`src/rtl/display_bcd_scan.sv`:
```
`default_nettype none
// +--------------------------------------------------------------------------+
// | display_bcd_scan: time-multiplexed shift-add-3 seven-segment driver       |
// | Revision: 1.0 - initial release                                           |
// +--------------------------------------------------------------------------+
module display_bcd_scan #(
    parameter int CHANNELS = 4,
    parameter int WIDTH    = 8,
    parameter int DIGITS   = 3
) (
    input  logic                         clock,
    input  logic                         reset,
    input  logic                         refresh,
    input  logic                         mode,
    input  logic                         blank_lz,
    input  logic [CHANNELS*WIDTH-1:0]    values,
    output logic [CHANNELS*DIGITS*7-1:0] seg,
    output logic                         busy,
    output logic                         done,
    output logic [CHANNELS-1:0]          ovf
);

    localparam int c_CHW = (CHANNELS > 1) ? $clog2(CHANNELS) : 1;
    localparam int c_CNW = (WIDTH > 1) ? $clog2(WIDTH) : 1;
    localparam logic [c_CHW-1:0] c_CH_LAST  = c_CHW'(CHANNELS - 1);
    localparam logic [c_CNW-1:0] c_CNT_LAST = c_CNW'(WIDTH - 1);

    localparam logic [1:0] c_IDLE  = 2'd0;
    localparam logic [1:0] c_LOAD  = 2'd1;
    localparam logic [1:0] c_SHIFT = 2'd2;
    localparam logic [1:0] c_STORE = 2'd3;

    localparam logic [6:0] c_DASH  = 7'b0111111;
    localparam logic [6:0] c_BLANK = 7'b1111111;

    function automatic logic [63:0] f_pow(input int base, input int n);
        logic [63:0] r;
        r = 64'd1;
        for (int i = 0; i < n; i++) r = r * 64'(base);
        return r;
    endfunction

    localparam logic [63:0] c_DEC_LIM = f_pow(10, DIGITS);
    localparam logic [63:0] c_HEX_LIM = f_pow(16, DIGITS);

    // Patterns are written a..g left to right, then mapped so bit 0 = a.
    function automatic logic [6:0] f_enc(input logic [3:0] nib);
        logic [0:6] p;
        logic [6:0] r;
        case (nib)
            4'h0: p = 7'b0000001;  4'h1: p = 7'b1001111;
            4'h2: p = 7'b0010010;  4'h3: p = 7'b0000110;
            4'h4: p = 7'b1001100;  4'h5: p = 7'b0100100;
            4'h6: p = 7'b0100000;  4'h7: p = 7'b0001111;
            4'h8: p = 7'b0000000;  4'h9: p = 7'b0000100;
            4'hA: p = 7'b0001000;  4'hB: p = 7'b1100000;
            4'hC: p = 7'b0110001;  4'hD: p = 7'b1000010;
            4'hE: p = 7'b0110000;  default: p = 7'b0111000;
        endcase
        for (int k = 0; k < 7; k++) r[k] = p[k];
        return r;
    endfunction

    logic [1:0]                   r_state;
    logic [c_CHW-1:0]             r_ch;
    logic [c_CNW-1:0]             r_cnt;
    logic [CHANNELS*WIDTH-1:0]    r_snap;
    logic                         r_mode;
    logic                         r_blz;
    logic [WIDTH-1:0]             r_bin;
    logic [4*DIGITS-1:0]          r_bcd;
    logic                         r_ovf_cur;
    logic [CHANNELS*DIGITS*7-1:0] r_seg;
    logic [CHANNELS-1:0]          r_ovf;
    logic                         r_busy;
    logic                         r_done;

    logic [WIDTH-1:0]    w_val;
    logic [63:0]         w_val64;
    logic                w_ovf;
    logic [4*DIGITS-1:0] w_adj;
    logic [DIGITS*7-1:0] w_pat;
    logic                w_lead;
    logic [3:0]          w_nib;

    always_comb begin
        w_val = '0;
        for (int i = 0; i < CHANNELS; i++)
            if (r_ch == c_CHW'(i)) w_val = r_snap[i*WIDTH +: WIDTH];
    end

    assign w_val64 = 64'(w_val);
    assign w_ovf   = r_mode ? (w_val64 >= c_HEX_LIM) : (w_val64 >= c_DEC_LIM);

    // Hex mode reuses the same shifter with the add-3 correction disabled.
    always_comb begin
        w_adj = r_bcd;
        if (!r_mode)
            for (int n = 0; n < DIGITS; n++)
                if (r_bcd[n*4 +: 4] >= 4'd5) w_adj[n*4 +: 4] = r_bcd[n*4 +: 4] + 4'd3;
    end

    always_comb begin
        w_pat  = '0;
        w_lead = 1'b1;
        w_nib  = '0;
        for (int d = DIGITS - 1; d >= 0; d--) begin
            w_nib = r_bcd[d*4 +: 4];
            if (r_ovf_cur)
                w_pat[d*7 +: 7] = c_DASH;
            else if (r_blz && w_lead && (w_nib == 4'd0) && (d != 0))
                w_pat[d*7 +: 7] = c_BLANK;
            else
                w_pat[d*7 +: 7] = f_enc(w_nib);
            if (w_nib != 4'd0) w_lead = 1'b0;
        end
    end

    always_ff @(posedge clock) begin
        if (!reset) begin
            r_state   <= c_IDLE;
            r_ch      <= '0;
            r_cnt     <= '0;
            r_snap    <= '0;
            r_mode    <= 1'b0;
            r_blz     <= 1'b0;
            r_bin     <= '0;
            r_bcd     <= '0;
            r_ovf_cur <= 1'b0;
            r_seg     <= '1;
            r_ovf     <= '0;
            r_busy    <= 1'b0;
            r_done    <= 1'b0;
        end else begin
            r_done <= 1'b0;
            case (r_state)
                c_IDLE: begin
                    if (refresh) begin
                        r_snap  <= values;
                        r_mode  <= mode;
                        r_blz   <= blank_lz;
                        r_ch    <= '0;
                        r_busy  <= 1'b1;
                        r_state <= c_LOAD;
                    end
                end
                c_LOAD: begin
                    r_bin     <= w_val;
                    r_bcd     <= '0;
                    r_ovf_cur <= w_ovf;
                    r_cnt     <= '0;
                    r_state   <= c_SHIFT;
                end
                c_SHIFT: begin
                    {r_bcd, r_bin} <= {w_adj, r_bin} << 1;
                    r_cnt          <= r_cnt + 1'b1;
                    if (r_cnt == c_CNT_LAST) r_state <= c_STORE;
                end
                c_STORE: begin
                    for (int i = 0; i < CHANNELS; i++)
                        if (r_ch == c_CHW'(i)) begin
                            r_seg[i*DIGITS*7 +: DIGITS*7] <= w_pat;
                            r_ovf[i]                      <= r_ovf_cur;
                        end
                    if (r_ch == c_CH_LAST) begin
                        r_ch    <= '0;
                        r_busy  <= 1'b0;
                        r_done  <= 1'b1;
                        r_state <= c_IDLE;
                    end else begin
                        r_ch    <= r_ch + 1'b1;
                        r_state <= c_LOAD;
                    end
                end
                default: r_state <= c_IDLE;
            endcase
        end
    end

    assign seg  = r_seg;
    assign busy = r_busy;
    assign done = r_done;
    assign ovf  = r_ovf;

endmodule
`default_nettype wire

```
`config.mk`:
```
export PLATFORM = ihp-sg13g2
export DESIGN_NAME = display_bcd_scan
export DESIGN_NICKNAME = d
export VERILOG_FILES = /design/src/rtl/display_bcd_scan.sv
export SDC_FILE = /design/constraint.sdc
export NUM_CORES = 1
export LEC_CHECK = 0
export BUFFER_PORTS_ARGS = -buffer_cell sg13g2_buf_2
export CORE_MARGIN = 20
export CORE_UTILIZATION = 36
export CTS_BUF_LIST = sg13g2_buf_8
export DETAILED_ROUTE_END_ITERATION = 6
export HOLD_SLACK_MARGIN = 0.06
export PLACE_DENSITY = 0.51
export SKIP_CTS_REPAIR_TIMING = 1
export SLEW_MARGIN = 20
export SYNTH_ARGS = -nofsm -noshare
export SYNTH_HDL_FRONTEND = slang
export SYNTH_SLANG_ARGS = --single-unit
```
`constraint.sdc`:
```
create_clock -name clock -period 3.6 [get_ports clock]
set_input_delay 0.18 -clock clock [delete_from_list [all_inputs] [get_ports clock]]
set_output_delay 0.18 -clock clock [all_outputs]
set_load 0.005 [all_outputs]
```
==> results of run 1 <==
[state kept, by name (all words and copies together) (netlist names), 2 cells and up, named ones only]
| name | cells |
|---|---|
| r_bcd | 12 |
| w_pat | 7 |
| seg | 84 |
| r_bin | 8 |
| r_state | 2 |
| r_snap | 32 |
| r_ch | 2 |
| r_cnt | 3 |
[per-layer routing]
| layer | part of all wire | up-vias | track usage | wire length, um |
|---|---|---|---|---|
| Metal1 | - | 3810 | - | - |
| Metal2 | 0.51 | 3083 | 0.155 | 15700 |
| Metal3 | 0.48 | 34 | 0.120 | 15000 |
| Metal4 | 0.0080 | 0 | 0.000144 | 246 |
| Metal5 | 0 | - | 0 | 0 |
[critical path: stages, from the launching register on]
cell      delay (ns)
dfrbpq_1        0.26
buf_1           0.18
nor2b_2         0.13
buf_1           0.14
and2_1          0.11
a221oi_1        0.35
buf_1           0.25
xnor2_1         0.13
a22oi_1         0.09
a21oi_1         0.08
[metrics by stage]
stage                     setup WS (ns)  hold slack [ns]
after floorplan                    2.41            0.285
after global placement             1.80            0.298
after detailed placement           1.77            0.300
after CTS                          1.76           0.0147
after global routing               1.55           0.0614
final                              1.76           0.0631
[path summary, 6_finish.rpt]
path	start	end	slack (ns)	depth (start not counted)
max	r_state[1]	flip-flop	1.76	9
min	blank_lz	r_blz	0.06	3
max reg2reg	r_state[1]	flip-flop	1.76	9
min reg2reg	r_snap[0]	r_snap[0]	0.31	2
[layout make-up]
| class | instances | area (um^2) | share of cell area |
|---|---|---|---|
| Clock buffer | 49 | 1160 | 0.0612 |
| Inverter | 15 | 81.6 | 0.00433 |
| Timing Repair Buffer | 231 | 2170 | 0.115 |
| Sequential cell | 168 | 8230 | 0.436 |
| Tie cell | 172 | 1250 | 0.0661 |
| Clock inverter | 8 | 43.5 | 0.00231 |
| Multi-Input combinational cell | 651 | 5940 | 0.315 |
[kinds of logic (layout without fill, tap and decap cells)]
logic type | after synthesis | after routing | share of synthesized area
DFF | 168 | 168 | 0.541
muxes | 8 | 8 | 0.0200
xor gates and xnor gates | 4 | 4 | 0.00381
and+or+nand+nor | 449 | 449 | 0.245
other | 2 | 172 | 0.000954
AOI/OAI and AO/OA | 190 | 190 | 0.122
buffers and inverters | 106 | 303 | 0.0678
[cell usage in the layout, fill, tap and decap left out, types with 46 or more instances in the layout]
cell type / count
nor2_1: 46
buf_2: 122
buf_8: 49
tiehi: 168
buf_1: 79
nand3_1: 76
dfrbpq_1: 168
a21oi_1: 75
o21ai_1: 78
nand2_1: 232
[where the power goes]
part           total, mW  switching [mW]  internal, mW
registers           2.47          0.0192          2.45
clock network       1.56           0.554          1.00
logic              0.240           0.150        0.0891
==> out/results.tsv, run 1 <==
metric	value	unit
status	finished with violations	
violations	fanout limit	
portBuffers	122	
antenna_cells	0	
clock.fmax	543	MHz
core-area	41200	um^2
cts_tree	built	
routedWlPerCell	23.9	um
stdcell_area	18900	um^2
placed_cell_area	17200	um^2
slew_headroom	0.802	
clockRootBuffer	buf_8	
grt_overflow	0	
clock_path_buffers	3	
antenna_found_initial	0	
drv_fanout	1	
grt_max_degree	17	
cts.sink_count	168	
grt_pass1_vias	7323	
hp-class	input pin to flip-flop	
synthTopCellsByArea	dfrbpq_1, nand2_1, o21ai_1, nand3_1, a21oi_1	
drt-total-wl	30900	um
tightest_slew	0.496	ns
post_drt_via_cell_ratio	5.35	
nFillCells	2512	
clk_pin_slew	0.03	ns
fin_skew	0.00676	ns
numCtsBuffers	49	
dieArea	60300	um^2
drt_pass1_iterations	4	
ant_nets	0	
crit_path_start_kind	flip-flop	
cp_max_fo	8	
peakVddDrop	6630	uV
power	4.27	mW
fin_tns_setup	0	ns
yosys.area.top_type	dfrbpq_1	
synth.ff_latch_count	168	
drc_errors	0	
p_per_area	226	nW/um^2
ys_seq_area_frac	0.541	
rsz0062_at_grt	false	
synthToLayoutAreaGrowth	24.0	%
path_class	flip-flop to flip-flop	
h-tree-depth	5	
drive_above_1_share	0.148	
drt_iter0_markers	277	
netlist_top_cells_count	nand2_1, dfrbpq_1, o21ai_1	
drv_slew	0	
finalHoldViolCount	0	
die_height	246	um
syn_avg_cell_area	16.4	um^2
clkLatencyLatePin	0.30	ns
yosysMostFrequentCell	nand2_1	
yosys.area.top_type_share	0.541	
ios	127	
place.gp.congestion	0.549	
p_leak	1480	nW
vias	6927	
dp_hpwl	23700	um
grt_pass1_wl	48300	um
num-nets-final	1325	
place_inst	1207	
cp-end-kind	flip-flop	
stdcell_count	1294	
syn_inst	927	
yosys.cell_types.count	36	
die_w	246	um
ys.flop_type	dfrbpq_1	
drv_cap	0	
synth_area	15200	um^2
fp-row-count	53	
setup_violations	0	
finalCritPeriodShare	0.512	
arrival	2.02	ns
fin_crit	1.84	ns
cp.required	3.77	ns
tap_cells	0	
yosysWarnings	1	
initial_core_util	0.370	
grtUsageTotal	0.0679	
utilization	0.459	
No activity file was read; power rests on OpenSTA's default activity.
==> run 2: changes to the inputs <==
==> constraint.sdc (replaced) <==
create_clock -name clock -period 1.7 [get_ports clock]
set_input_delay 0.085 -clock clock [delete_from_list [all_inputs] [get_ports clock]]
set_output_delay 0.085 -clock clock [all_outputs]
set_load 0.005 [all_outputs]
==> run 2 against run 1 <==
Net effect:
- total power grew 110%
- core utilization grew 0.82 points
- clock power grew 110%
- register-to-register slack lost 1.6 ns
- flip-flop and latch count is the same
- critical path depth shrank 2
- global-route usage grew 0.11 points
- clock-buffer cell count is the same
- first-iteration DRC count grew 6.9%
- hold slack gained 0.12 ns
- sequential power grew 110%
- die area is the same
- the run still ends with fanout limit unresolved
==> out/results.tsv, run 2 (synthesized netlist as in run 1, its figures left out) <==
metric	value	unit	change
critical_path.top_delay_family	compound AO/OA/AOI/OAI gates		
p_leak	1460	nW	-1.5%
antenna_cells	0		unchanged
stdcell_area	19200	um^2	+1.8%
nFillCells	2501		-0.44%
fin_ws	0.153	ns	-1.60 ns
cp.required	1.88	ns	-1.89 ns
tightest_slew	0.452	ns	-0.0444 ns
placed_cell_area	17400	um^2	+1.5%
drv_fanout	1		unchanged
pre_cts_slack	0.163	ns	-1.61 ns
dp_hpwl	23900	um	+0.79%
cp.depth	7		-2
clockRootBuffer	buf_8		
fp-row-count	53		unchanged
synthToLayoutAreaGrowth	26.2	%	
drt_iter0_markers	296		+6.9%
antenna_found_initial	0		unchanged
clock_path_buffers	3		unchanged
finalHoldViolCount	0		unchanged
fin_tns_setup	0	ns	unchanged
stdcell_count	1327		+2.6%
tap_cells	0		unchanged
cp_slowest_cell	a221oi_1		
arrival	1.72	ns	-0.30 ns
cp_max_fo	8		unchanged
finalCritPeriodShare	0.910		+0.398
rsz0062_at_grt	false		
vias	6998		+1.0%
whs	0.179	ns	+0.115 ns
post_drt_via_cell_ratio	5.27		-1.5%
initial_core_util	0.370		unchanged
setup_violations	0		unchanged
largest_reg_flops	84		unchanged
status	finished with violations		
layout.cells.most_common	nand2_1		
grtUsageTotal	0.0690		+0.00109
numCtsBuffers	49		unchanged
path_cells	xnor2_1, buf_1, a221oi_1, buf_1, xnor2_1, a22oi_1, a21oi_1		
min_from	refresh		
fin_crit	1.55	ns	-0.295 ns
h-tree-depth	5		unchanged
cts.sink_count	168		unchanged
grt_pass1_vias	7377		+0.74%
reg2reg_slack	0.15	ns	-1.60 ns
clock.fmax	646	MHz	+19%
drv_slew	0		unchanged
critPathBufInv	2		-1
routedWlPerCell	23.8	um	-0.25%
die_height	246	um	unchanged
cp-end-kind	flip-flop		
dieArea	60300	um^2	unchanged
critPathMaxStageDelay	0.39	ns	+0.04 ns
clk_pin_slew	0.03	ns	about the same
path_class	flip-flop to flip-flop		
clkLatencyLatePin	0.31	ns	about the same
fin_skew	0.00607	ns	-0.000691 ns
power	9.08	mW	+110%
hp-class	input pin to flip-flop		
violations	fanout limit		
final_cell_mix	nand2_1, dfrbpq_1, tiehi, buf_2, buf_1		
drive_above_1_share	0.151		+0.00311
place.gp.congestion	0.547		-0.35%
drt_pass1_iterations	4		unchanged
cts_tree	built		
drc_errors	0		unchanged
slew_headroom	0.820		+0.0177
portBuffers	122		unchanged
ios	127		unchanged
grt_max_degree	17		unchanged
drv_cap	0		unchanged
reg2regPathDepth	7		-2
crit_path_start_kind	flip-flop		
die_w	246	um	unchanged
r2r-start	r_state[0]		
grt_overflow	0		unchanged
utilization	0.467		+0.00816
drt-total-wl	31600	um	+2.3%
peakVddDrop	7840	uV	+18%
num-nets-final	1358		+2.5%
p_per_area	473	nW/um^2	+110%
core-area	41200	um^2	unchanged
place_inst	1235		+2.3%
ant_nets	0		unchanged
startpoint	r_state[0]		
grt_pass1_wl	49100	um	+1.5%
-- run 2: changes by cell type in the layout (fill, tap and decap cells not counted) --
cell	before	now
buf_4	0	1
buf_1	79	98
buf_2	122	128
dlygate4sd3_1	30	35
buf_8	49	51
-- run 2: power by group --
part	internal, mW	total, mW	switching, mW
Sequential	5.19	5.23	0.0399
Clock	2.12	3.32	1.19
Combinational	0.209	0.534	0.325
Total	7.52	9.08	1.56
-- run 2: how the worst min path moves through the flow --
stage,endpoint,depth (start not counted)
after floorplan,r_blz,2
after global placement,r_snap[3],3
after detailed placement,r_snap[6],3
after CTS,r_snap[14],3
after global routing,r_snap[0],6
final,r_snap[0],6
-- run 2: tightest hold or removal path, delay by kind of cell --
family	cells	cell delay [ns]
AO/OA/AOI/OAI	1	0.05
AND/OR/NAND/NOR	3	0.15
buffers and inverters	2	0.16
-- run 2: area by class of cell --
class / instances / area [um^2] / area share
Clock buffer: 49 / 1160 / 0.0602
Tie cell: 172 / 1250 / 0.0650
Multi-Input combinational cell: 651 / 5940 / 0.309
Timing Repair Buffer: 264 / 2510 / 0.130
Clock inverter: 8 / 43.5 / 0.00227
Inverter: 15 / 81.6 / 0.00425
Sequential cell: 168 / 8230 / 0.428
-- run 2: metal layers --
| layer | global-route usage | vias to the layer above | wire length [um] |
|---|---|---|---|
| Metal1 | - | 3869 | - |
| Metal2 | 0.161 | 3077 | 16500 |
| Metal3 | 0.119 | 52 | 14900 |
| Metal4 | 0 | 0 | 261 |
| Metal5 | 0 | - | 0 |
==> run 3: changes to the inputs <==
--- a/config.mk
+++ b/config.mk
@@ -12,6 +12,7 @@
 export DETAILED_ROUTE_END_ITERATION = 6
 export HOLD_SLACK_MARGIN = 0.06
 export PLACE_DENSITY = 0.51
+export REMOVE_ABC_BUFFERS = 1
 export SKIP_CTS_REPAIR_TIMING = 1
 export SLEW_MARGIN = 20
 export SYNTH_ARGS = -nofsm -noshare
==> run 3 against run 2 <==
Net effect:
- the flow still finishes with violations (fanout limit)
- non-clock buffer count rose by 6
- core utilization up 0.25 points
- total power fell by 0.18%
- flip-flop and latch count is the same
- sequential power about the same
- die area stayed put
- register-to-register slack better by 0.04 ns
- largest cell class unchanged
- largest power group unchanged
==> out/results.tsv, run 3 (synthesized netlist as in run 1, its figures left out) <==
metric	value	unit	change
status	finished with violations		
violations	fanout limit		
path_class	flip-flop to flip-flop		
fin_skew	0.00637	ns	+0.000308 ns
synthToLayoutAreaGrowth	26.9	%	
initial_core_util	0.370		unchanged
p_per_area	469	nW/um^2	-0.71%
clk_pin_slew	0.03	ns	about the same
cp.required	1.87	ns	about the same
drv_cap	0		unchanged
drc_errors	0		unchanged
largest_reg_flops	84		unchanged
wl_metal2	16600	um	+0.78%
rsz0062_at_grt	false		
grtUsageTotal	0.0679		-0.00117
cp_slowest_cell	dfrbpq_1		
fp-row-count	53		unchanged
startpoint	r_state[0]		
placed_cell_area	17500	um^2	+0.46%
die_w	246	um	unchanged
grt_pass1_wl	48400	um	-1.4%
drt_iter0_markers	230		-22%
min_from	r_snap[12]		
critPathBufInv	2		unchanged
ios	127		unchanged
multiInputGateArea	5940	um^2	unchanged
antenna_cells	0		unchanged
tap_cells	0		unchanged
drv_slew	0		unchanged
routedWlPerCell	23.4	um	-1.8%
reg2regPathDepth	8		+1
critPathMaxStageDelay	0.26	ns	-0.13 ns
stdcell_count	1333		+0.45%
finalCritPeriodShare	0.887		-0.0230
drt_pass1_iterations	4		unchanged
nFillCells	2485		-0.64%
cp_max_fo	8		unchanged
tightest_slew	0.482	ns	+0.0309 ns
route.metal4.wl	259	um	-0.77%
place.gp.congestion	0.547		about the same
post_drt_via_cell_ratio	5.27		about the same
antenna_found_initial	0		unchanged
grt_overflow	0		unchanged
holdPathStages	2		-4
drt-total-wl	31200	um	-1.3%
final_cell_mix	nand2_1, dfrbpq_1, tiehi, buf_2, buf_1		
ant_nets	0		unchanged
numCtsBuffers	49		unchanged
grt_max_degree	17		unchanged
drv_fanout	1		unchanged
clock.fmax	663	MHz	+2.6%
clockRootBuffer	buf_8		
portBuffers	122		unchanged
arrival	1.68	ns	-0.04 ns
finalHoldViolCount	0		unchanged
r2r-end	w_pat[5]		
num-nets-final	1364		+0.44%
fin_crit	1.51	ns	-0.0391 ns
dp_hpwl	23600	um	-0.95%
cp-end-kind	flip-flop		
path_cells	buf_1, buf_1, nand3b_1, a21o_1, nand3_1, a21oi_1, o21ai_1, a21oi_1		
critical_path.top_delay_family	compound AO/OA/AOI/OAI gates		
setup_violations	0		unchanged
stdcell_area	19300	um^2	+0.53%
grt_pass1_vias	7272		-1.4%
crit_path_start_kind	flip-flop		
core-area	41200	um^2	unchanged
r2r-start	r_state[0]		
clock_path_buffers	3		unchanged
die_height	246	um	unchanged
clkLatencyLatePin	0.30	ns	about the same
cts_tree	built		
register_area	8230	um^2	unchanged
slew_headroom	0.808		-0.0123
peakVddDrop	8810	uV	+12%
vias	7030		+0.46%
drive_above_1_share	0.150		-0.000678
holdPathEnd	r_snap[12]		
cts.sink_count	168		unchanged
hp-class	flip-flop to flip-flop		
h-tree-depth	5		unchanged
fin_tns_setup	0	ns	unchanged
power	9.06	mW	-0.18%
p_leak	1460	nW	-0.12%
wl_metal3	14300	um	-3.8%
reg2reg_slack	0.19	ns	+0.04 ns
layout.cells.most_common	nand2_1		
place_inst	1239		+0.32%
dieArea	60300	um^2	unchanged
==> run 3: power breakdown <==
part           total (mW)  switching [mW]  internal [mW]
Combinational       0.524           0.316          0.208
Sequential           5.23          0.0397           5.19
Clock                3.31            1.19           2.12
==> run 3: layout make-up <==
type,instances,share of cell area
sequential,168,0.426
timing repair buffer,270,0.135
clock buffer,49,0.0599
clock inverter,8,0.00225
multi-input combinational,651,0.308
inverter,15,0.00423
tie,172,0.0646
==> run 3: worst max path at each step <==
stage	to	slack, ns	depth (start not counted)
final	w_pat[5]	0.19	8
after global routing	flip-flop	0.05	9
after CTS	flip-flop	0.16	8
after detailed placement	flip-flop	0.18	8
after global placement	flip-flop	0.23	8
after floorplan	flip-flop	-0.76	5
==> run 3: tightest hold or removal path, stage by stage (launching register included) <==
cell and delay, ns:
dfrbpq_1 0.17, o21ai_1 0.04, a21oi_1 0.05
==> run 3: per-stage QoR <==
stage               setup WS, ns  hold WS, ns   util
CTS                        0.163      -0.0733  0.455
global route              0.0512        0.305  0.469
detailed placement         0.183        0.258  0.426
global placement           0.231        0.258  0.426
floorplan                 -0.759        0.149      -
finish                     0.192        0.304  0.469
==> run 3: metal layers <==
metal	share of wire	vias to the layer above	track usage
Metal1	-	3892	-
Metal5	0.00032	-	0
Metal3	0.46	52	0.115
Metal2	0.53	3084	0.161
Metal4	0.0083	2	0
